==> src/rtl/uart_tx_arbiter.sv <==
// Shares one UART TX serializer between NREQ byte sources. Grants are round-robin,
// and a source that has sent a byte keeps the line until it sends LOCK_CHAR or goes idle.
module uart_tx_arbiter #(
   parameter int         NREQ         = 2,
   parameter logic [7:0] LOCK_CHAR    = 8'h0A,
   parameter int         LOCK_TIMEOUT = 4096,
   localparam int        GW           = (NREQ > 1) ? $clog2(NREQ) : 1
) (
   input  logic              clk,
   input  logic              resetn,
   input  logic [NREQ-1:0]   req_valid,
   input  logic [8*NREQ-1:0] req_data,
   output logic [NREQ-1:0]   req_ack,
   output logic              tx_start,
   output logic [7:0]        tx_data,
   input  logic              tx_busy,
   output logic [GW-1:0]     grant_id,
   output logic              locked,
   output logic [1:0]        dbg_state,
   output logic [GW-1:0]     dbg_rr_ptr
);

   // Requester handshake: req_valid[k] high with req_data[k] held stable until the
   // one-cycle req_ack[k] pulse, which follows the edge that captured the byte.
   localparam logic [1:0] S_IDLE    = 2'd0;
   localparam logic [1:0] S_START   = 2'd1;
   localparam logic [1:0] S_WAIT_HI = 2'd2;
   localparam logic [1:0] S_WAIT_LO = 2'd3;
   localparam int         TW        = $clog2(LOCK_TIMEOUT) + 1;

   logic [1:0]      state;
   logic [GW-1:0]   rr_ptr;
   logic [TW-1:0]   idle_cnt;
   logic            hi_cnt;
   logic [NREQ-1:0] eligible;
   logic [GW-1:0]   scan_idx;
   logic [GW-1:0]   winner;
   logic            found;
   logic [7:0]      win_data;
   logic            arb_slot;
   logic            grant;

   function automatic logic [GW-1:0] wrap_inc(input logic [GW-1:0] v);
      return (int'(v) == NREQ - 1) ? '0 : v + GW'(1);
   endfunction

   always_comb begin
      eligible = locked ? (req_valid & (NREQ'(1) << grant_id)) : req_valid;
      found    = 1'b0;
      winner   = '0;
      scan_idx = '0;
      for (int i = 0; i < NREQ; i++) begin
         scan_idx = GW'((int'(rr_ptr) + i) % NREQ);
         if (!found && eligible[scan_idx]) begin
            found  = 1'b1;
            winner = scan_idx;
         end
      end
      win_data = req_data[{winner, 3'b000} +: 8];
   end

   // The cycle tx_busy falls in WAIT_LO already behaves as IDLE, so back-to-back
   // bytes leave only one idle cycle after the stop bit.
   assign arb_slot = (state == S_IDLE) || (state == S_WAIT_LO && !tx_busy);
   assign grant    = arb_slot && !tx_busy && found;

   always_ff @(posedge clk or negedge resetn) begin
      if (!resetn) begin
         state    <= S_IDLE;
         tx_start <= 1'b0;
         tx_data  <= '0;
         req_ack  <= '0;
         grant_id <= '0;
         locked   <= 1'b0;
         rr_ptr   <= '0;
         idle_cnt <= '0;
         hi_cnt   <= 1'b0;
      end else begin
         tx_start <= 1'b0;
         req_ack  <= '0;
         if (grant) begin
            tx_start <= 1'b1;
            req_ack  <= NREQ'(1) << winner;
            tx_data  <= win_data;
            grant_id <= winner;
            idle_cnt <= '0;
            state    <= S_START;
            if (win_data == LOCK_CHAR) begin
               locked <= 1'b0;
               rr_ptr <= wrap_inc(winner);
            end else begin
               locked <= 1'b1;
            end
         end else begin
            if (locked && arb_slot && !req_valid[grant_id]) begin
               if (idle_cnt == TW'(LOCK_TIMEOUT - 1)) begin
                  locked   <= 1'b0;
                  rr_ptr   <= wrap_inc(grant_id);
                  idle_cnt <= '0;
               end else begin
                  idle_cnt <= idle_cnt + 1'b1;
               end
            end
            case (state)
               S_START: begin
                  state  <= S_WAIT_HI;
                  hi_cnt <= 1'b0;
               end
               // A serializer that never raises busy must not hang the arbiter.
               S_WAIT_HI: begin
                  if (tx_busy) state <= S_WAIT_LO;
                  else if (hi_cnt) state <= S_IDLE;
                  else hi_cnt <= 1'b1;
               end
               S_WAIT_LO: begin
                  if (!tx_busy) state <= S_IDLE;
               end
               default: ;
            endcase
         end
      end
   end

   assign dbg_state  = state;
   assign dbg_rr_ptr = rr_ptr;

endmodule
==> config.mk <==
export PLATFORM = ihp-sg13g2
export DESIGN_NAME = uart_tx_arbiter
export DESIGN_NICKNAME = d
export VERILOG_FILES = /design/src/rtl/uart_tx_arbiter.sv
export SDC_FILE = /design/constraint.sdc
export NUM_CORES = 1
export LEC_CHECK = 0
export BUFFER_PORTS_ARGS = -buffer_cell sg13g2_buf_1
export CORE_ASPECT_RATIO = 1.1
export CORE_MARGIN = 20
export CORE_UTILIZATION = 40
export CTS_CLUSTER_DIAMETER = 80
export DETAILED_ROUTE_END_ITERATION = 8
export SLEW_MARGIN = 20
export SYNTH_ARGS = -nofsm -noshare
export SYNTH_HDL_FRONTEND = slang
export SYNTH_SLANG_ARGS = --single-unit
==> constraint.sdc <==
create_clock -name clk -period 2 [get_ports clk]
set_clock_uncertainty 0.05 [all_clocks]
set_input_delay 0.4 -clock clk [delete_from_list [all_inputs] [get_ports clk]]
set_output_delay 0.4 -clock clk [all_outputs]
set_load 0.005 [all_outputs]
==> results of run 1 <==
==> synth_stat cells (2+ instances only) <==
cell	n
a221oi_1	4
and3_1	2
buf_1	3
buf_2	3
dfrbpq_1	30
inv_1	9
mux2_1	19
nand2_1	7
nand2b_1	2
nand3_1	6
nand3b_1	2
nand4_1	5
nor2_1	17
nor2_2	2
nor3_1	3
nor4_1	2
o21ai_1	10
or2_1	3
xnor2_1	2
xor2_1	10
==> layout make-up <==
class | count | area (µm²) | area share, %
clock buffers | 9 | 131 | 4.13
clock inverters | 2 | 10.9 | 0.344
repair buffers | 50 | 363 | 11.5
multi-input cells | 98 | 1140 | 36.1
inverters | 9 | 49.0 | 1.55
flip-flops and latches | 30 | 1470 | 46.4
==> report_power, final <==
group	switching, µW	internal [µW]
logic	205	226
clock network	132	167
registers	68.7	1040
==> state kept, by name, indices dropped and copies added (netlist names) <==
signal,flops
dbg_rr_ptr,1
tx_start,1
dbg_state,2
locked,1
grant_id,1
idle_cnt,13
req_ack,2
tx_data,8
hi_cnt,1
==> worst paths after layout <==
check	startpoint	end	slack, ns
setup reg to reg	dbg_state[1]	idle_cnt[3]	0.52
hold reg to reg	idle_cnt[12]	idle_cnt[12]	0.24
max in group asynchronous	resetn	idle_cnt[9]	1.08
hold / removal	idle_cnt[12]	idle_cnt[12]	0.24
min in group asynchronous	resetn	req_ack[0]	0.33
setup / recovery	dbg_state[1]	idle_cnt[3]	0.52
==> layout by cell type (no fill, tap or decap) <==
| cell | count |
|---|---|
| mux2_1 | 19 |
| nand2b_1 | 2 |
| nor3_1 | 3 |
| xor2_1 | 10 |
| nand3b_1 | 2 |
| o21ai_1 | 10 |
| inv_1 | 11 |
| nor2_2 | 2 |
| nand4_1 | 5 |
| buf_4 | 9 |
| nor4_1 | 2 |
| and4_1 | 1 |
| and3_1 | 2 |
| nor2b_1 | 1 |
| nand2_1 | 7 |
| nor2_1 | 17 |
| a221oi_1 | 4 |
| nand3_1 | 6 |
| buf_1 | 50 |
| xnor2_1 | 2 |
| dfrbpq_1 | 30 |
| or2_1 | 3 |
==> worst max-delay path, cell delays in order, from the launching register on <==
cell,delay (ns)
dfrbpq_1,0.20
buf_1,0.16
nand3b_1,0.14
a221oi_1,0.18
buf_1,0.18
buf_1,0.15
nand3_1,0.12
xor2_1,0.12
nor2_1,0.06
==> layer usage <==
layer   up-vias  global-route usage [%]  wire (µm)
Metal1      629                       -          -
Metal2      517                    12.0       2490
Metal3       14                    7.12       2040
Metal4        2                       0         34
Metal5        -                       0         36
==> cell families after synthesis <==
kind of cell | synth area share [%]
simple gates | 17.3
buf+inv | 4.45
flops | 53.8
xor+xnor | 6.37
mux | 12.6
compound gates | 5.44
==> through the flow <==
stage	instances	instance area, µm²	hold slack [ns]	power [µW]
2_1_floorplan	144	2730	0.205	1400
6_report	198	3160	0.237	1830
3_5_place_dp	187	3020	0.230	1560
4_1_cts	198	3160	0.241	1860
5_1_grt	198	3160	0.253	1940
3_3_place_gp	187	3020	0.217	1540
==> results.md, run 1 <==
* Status: finished clean
* Worst vdd ir at 5680 µV
* Die area at 15100 µm²
* Vias in the first global route at around 1200
* Cell Area, Synth at 2730 µm²
* Wirelength per Cell at between 20 and 25 µm
* Mapped Cells at approximately 140
* Largest net degree at the start of global routing at 9
* Global-route wire length before repair at 7410 µm
* RSZ-0062 raised after global routing: no
* Final slew viol count at 0
* Fin Setup TNS at 0 ns
* Initial core utilization at a little over two fifths
* Yosys warning total at 1
* Worst Max-Slew Pin Slew at between 0.3 and 0.4 ns
* Area Overhead vs Synth at 15.8%
* Startpoint types: flip-flop
* Number of CTS-inserted buffers at 9
* # nets final at 219
* Ant diodes at 0
* Top post-synthesis cells by area: dfrbpq_1 54%, mux2_1 13%, xor2_1 5.3%, nor2_1 4.5%, o21ai_1 3.3%
* #FFs+latches synth at 30
* GPL Wtd Cong at 0.583
* # clock sinks at 30
* FILL cells at 379
* Clock root cell: buf_4
* Post-CTS Resized at 0
* Synth top area share at 53.8%
* Crit Path Class: reg -> reg
* Worst-path fanout max at 7
* Slew HR at approximately 86%
* Max-cap violations at 0
* Setup violations, final at 0
* Critical path required time at approximately 2.0 ns
* Vias at roughly 1200
* Distinct cells, synth at 23
* # hold bufs at CTS at 0
* Post-CTS Setup Inserts at 0
* Arrival time worst endpoint at 1.53 ns
* DR pass1 iterations at 4
* Sequential share of the synthesized area at 53.8%
* Number of remaining DRC errors at 0
* Tcrit/Tclk final at between 70% and 80%
* Final hold violations at 0
* Max-fanout violation count at 0
* Post-detail-place hpwl at 3820 µm
* Die height at 127 µm
* CP endpoint kind: flip-flop
* Clk Latency, worst-skew pair at 0.21 ns
* CTS max path bufs at 2
* PnR worst setup slack at 0.516 ns
* Port bufs at 36
* Avg Inst Size Synth at 19.0 µm²
* R2R depth at 8
* Share of layout cells above drive strength 1 at 5.56%
* P per Cell Area at 580 nW/µm²
* Placement Setup Slack at 0.348 ns
* Rows at 22
* HP Class: reg -> reg
* H-tree levels at 3
* GRT Total Usage at 4.63%
* Synth Flop Type: dfrbpq_1
* Fin crit period at 1.48 ns
* TritonCTS clock tree: built
* CTS clk-pin slew, worst paths at 0.03 ns
* GR Overflow Total at 0
* I/O pins at 37
* Final WL at ~4600 µm
* Die X at 119 µm
* Final ANT Viol Nets at 0
* Drt first-iter violations at 45
* Initial antenna violation count at 0
* Worst Hold Depth at 2
* Routed vias/inst at ~6
* Static leakage at 0.223 µW
* Peak Freq at 674 MHz
* Syn Nets at 165
* Core ar. at 6510 µm²
* Biggest area consumer among synthesized cells: dfrbpq_1
* # Taps at 0
* Final Util at ~50%
Note: power is estimated with default switching activity, not from simulation.
==> run 2: changes to the inputs <==
==> constraint.sdc (replaced) <==
create_clock -name clk -period 1.5 [get_ports clk]
set_clock_uncertainty 0.05 [all_clocks]
set_input_delay 0.3 -clock clk [delete_from_list [all_inputs] [get_ports clk]]
set_output_delay 0.3 -clock clk [all_outputs]
set_load 0.005 [all_outputs]
==> results.md, run 2 (synthesis results as in run 1) <==
* Static leakage at around 0.22 µW
* Post-CTS Resized at 0
* Clock root cell: buf_4
* Hold EP: idle_cnt[12]
* Part of the power in combinational logic at 23.9%
* Slew HR at 89.4%
* Most frequent cells in the layout: 50 x buf_1, 30 x dfrbpq_1, 19 x mux2_1
* CP max stage delay at 0.26 ns
* Max-cap violations at 0
* GR Overflow Total at 0
* CP endpoint kind: flip-flop
* Cell count along the critical path at 7
* Final WL at 4890 µm
* Startpoint types: flip-flop
* Global-route wire length before repair at 7870 µm
* Sequential power share at 59.8%
* Clock power frac at 16.3%
* Final slew viol count at 0
* Peak Freq at between 700 and 800 MHz
* Dpl cells at between 150 and 200
* Crit-path cells: nand3b_1, a221oi_1, buf_2, buf_1, nand3_1, xor2_1, nor2_1
* Final hold violations at 0
* Share of layout cells above drive strength 1 at 6.50%
* Worst Hold Depth at 2
* TritonCTS clock tree: built
* I/O pins at 37
* Most flops, register: idle_cnt
* Final non-filler cell total at 200
* P per Cell Area at 776 nW/µm²
* Initial core utilization at 42.0%
* Psw at between 500 and 600 µW
* DR pass1 iterations at 3
* Worst r2r src: dbg_state[0]
* Slowest stage cell, crit path: dfrbpq_1
* FF-to-FF End: idle_cnt[3]
* Worst Hold Launch: idle_cnt[12]
* Critical path required time at 1.54 ns
* # hold bufs at CTS at 0
* Crit Path Class: reg -> reg
* Status: finished clean
* CTS max path bufs at 2
* Flop-to-flop setup slack at 0.13 ns
* R2R depth at 7
* Sw frac at 22.7%
* Fin crit period at between 1 and 1.5 ns
* # clock sinks at 30
* Max reg flops at 13
* Post-CTS Setup Inserts at 0
* GPL Wtd Cong at 0.587
* H-tree levels at 3
* Worst vdd ir at 6640 µV
* Clk Latency, worst-skew pair at 0.21 ns
* Post-detail-place hpwl at 3970 µm
* Drt first-iter violations at 18
* Regs by FF count: idle_cnt x13, tx_data x8
* Number of remaining DRC errors at 0
* Routed vias/inst at about 5.7
* Fin Setup TNS at 0 ns
* Tcrit/Tclk final at 91.2%
* Worst-path fanout max at 8
* WP buf/inv at 2
* HP Class: reg -> reg
* GRT Total Usage at just over 5%
* Wirelength per Cell at 24.4 µm
* # Taps at 0
* Rows at 22
* Setup violations, final at 0
* Int Power at 1910 µW
* Vias at 1138
* Port bufs at 36
* Die X at about 120 µm
* Max-fanout violation count at 0
* Area Overhead vs Synth at 16.5%
* Vias in the first global route at about 1300
* Ant diodes at 0
* Number of CTS-inserted buffers at 9
* Arrival time worst endpoint at 1.41 ns
* Worst Max-Slew Pin Slew at 0.267 ns
* # nets final at 221
* Largest delay share family, worst path: simple AND/OR/NAND/NOR gates
* Commonest non-fill, non-tap cell in the layout: buf_1
* CTS clk-pin slew, worst paths at 0.04 ns
* Largest net degree at the start of global routing at 9
* Final ANT Viol Nets at 0
* Die area at 15100 µm²
* Core ar. at 6510 µm²
* RSZ-0062 raised after global routing: no
* Initial antenna violation count at 0
* Die height at 127 µm
-- run 2: cell types whose count changed in the layout (fill, tap and decap cells not counted) --
cell / previous run / this run
buf_2: 0 / 2
-- run 2: worst max-delay path by stage --
stage,start,endpoint,slack [ns]
2_1_floorplan,tx_busy,idle_cnt[11],0.26
3_3_place_gp,req_valid[0],idle_cnt[3],0.09
3_5_place_dp,req_valid[0],idle_cnt[3],0.06
4_1_cts,grant_id,tx_data[3],0.13
5_1_grt,dbg_state[0],idle_cnt[3],0.01
6_report,dbg_state[0],idle_cnt[3],0.13
-- run 2: cell type report --
type	count	area [µm²]
fillers	381	3320
inverters	9	49.0
flip-flops and latches	30	1470
clock inverters	2	10.9
clock buffers	9	131
repair buffers	52	381
multi-input cells	98	1140
-- run 2: layer usage --
layer	vias to the layer above	track usage [%]	wire (µm)
Metal1	633	-	-
Metal2	503	12.7	2660
Metal3	2	8.05	2200
Metal4	0	0	28
Metal5	-	0	0
-- run 2: power by group through the flow --
stage | sequential (µW) | clock (µW) | combinational, µW
floorplan | 1480 | 0 | 395
finish | 1480 | 403 | 590
detailed placement | 1480 | 0 | 608
CTS | 1480 | 419 | 604
global route | 1500 | 453 | 667
global placement | 1480 | 0 | 580
-- run 2: per-stage QoR --
stage / power, µW / instance area (µm²) / hold slack [ns] / utilization [%] / setup slack [ns]
after detailed placement: 2090 / 3040 / 0.219 / 46.7 / 0.0560
after floorplan: 1870 / 2730 / 0.205 / - / 0.258
final: 2470 / 3180 / 0.225 / 48.9 / 0.132
after CTS: 2500 / 3180 / 0.229 / 48.9 / 0.131
after global placement: 2060 / 3040 / 0.216 / 46.7 / 0.0879
after global routing: 2620 / 3180 / 0.248 / 48.9 / 0.0120
-- run 2: tightest hold or removal path, stage by stage (launching register included) --
cell and delay [ns]:
dfrbpq_1 0.18, inv_1 0.03, nor3_1 0.03
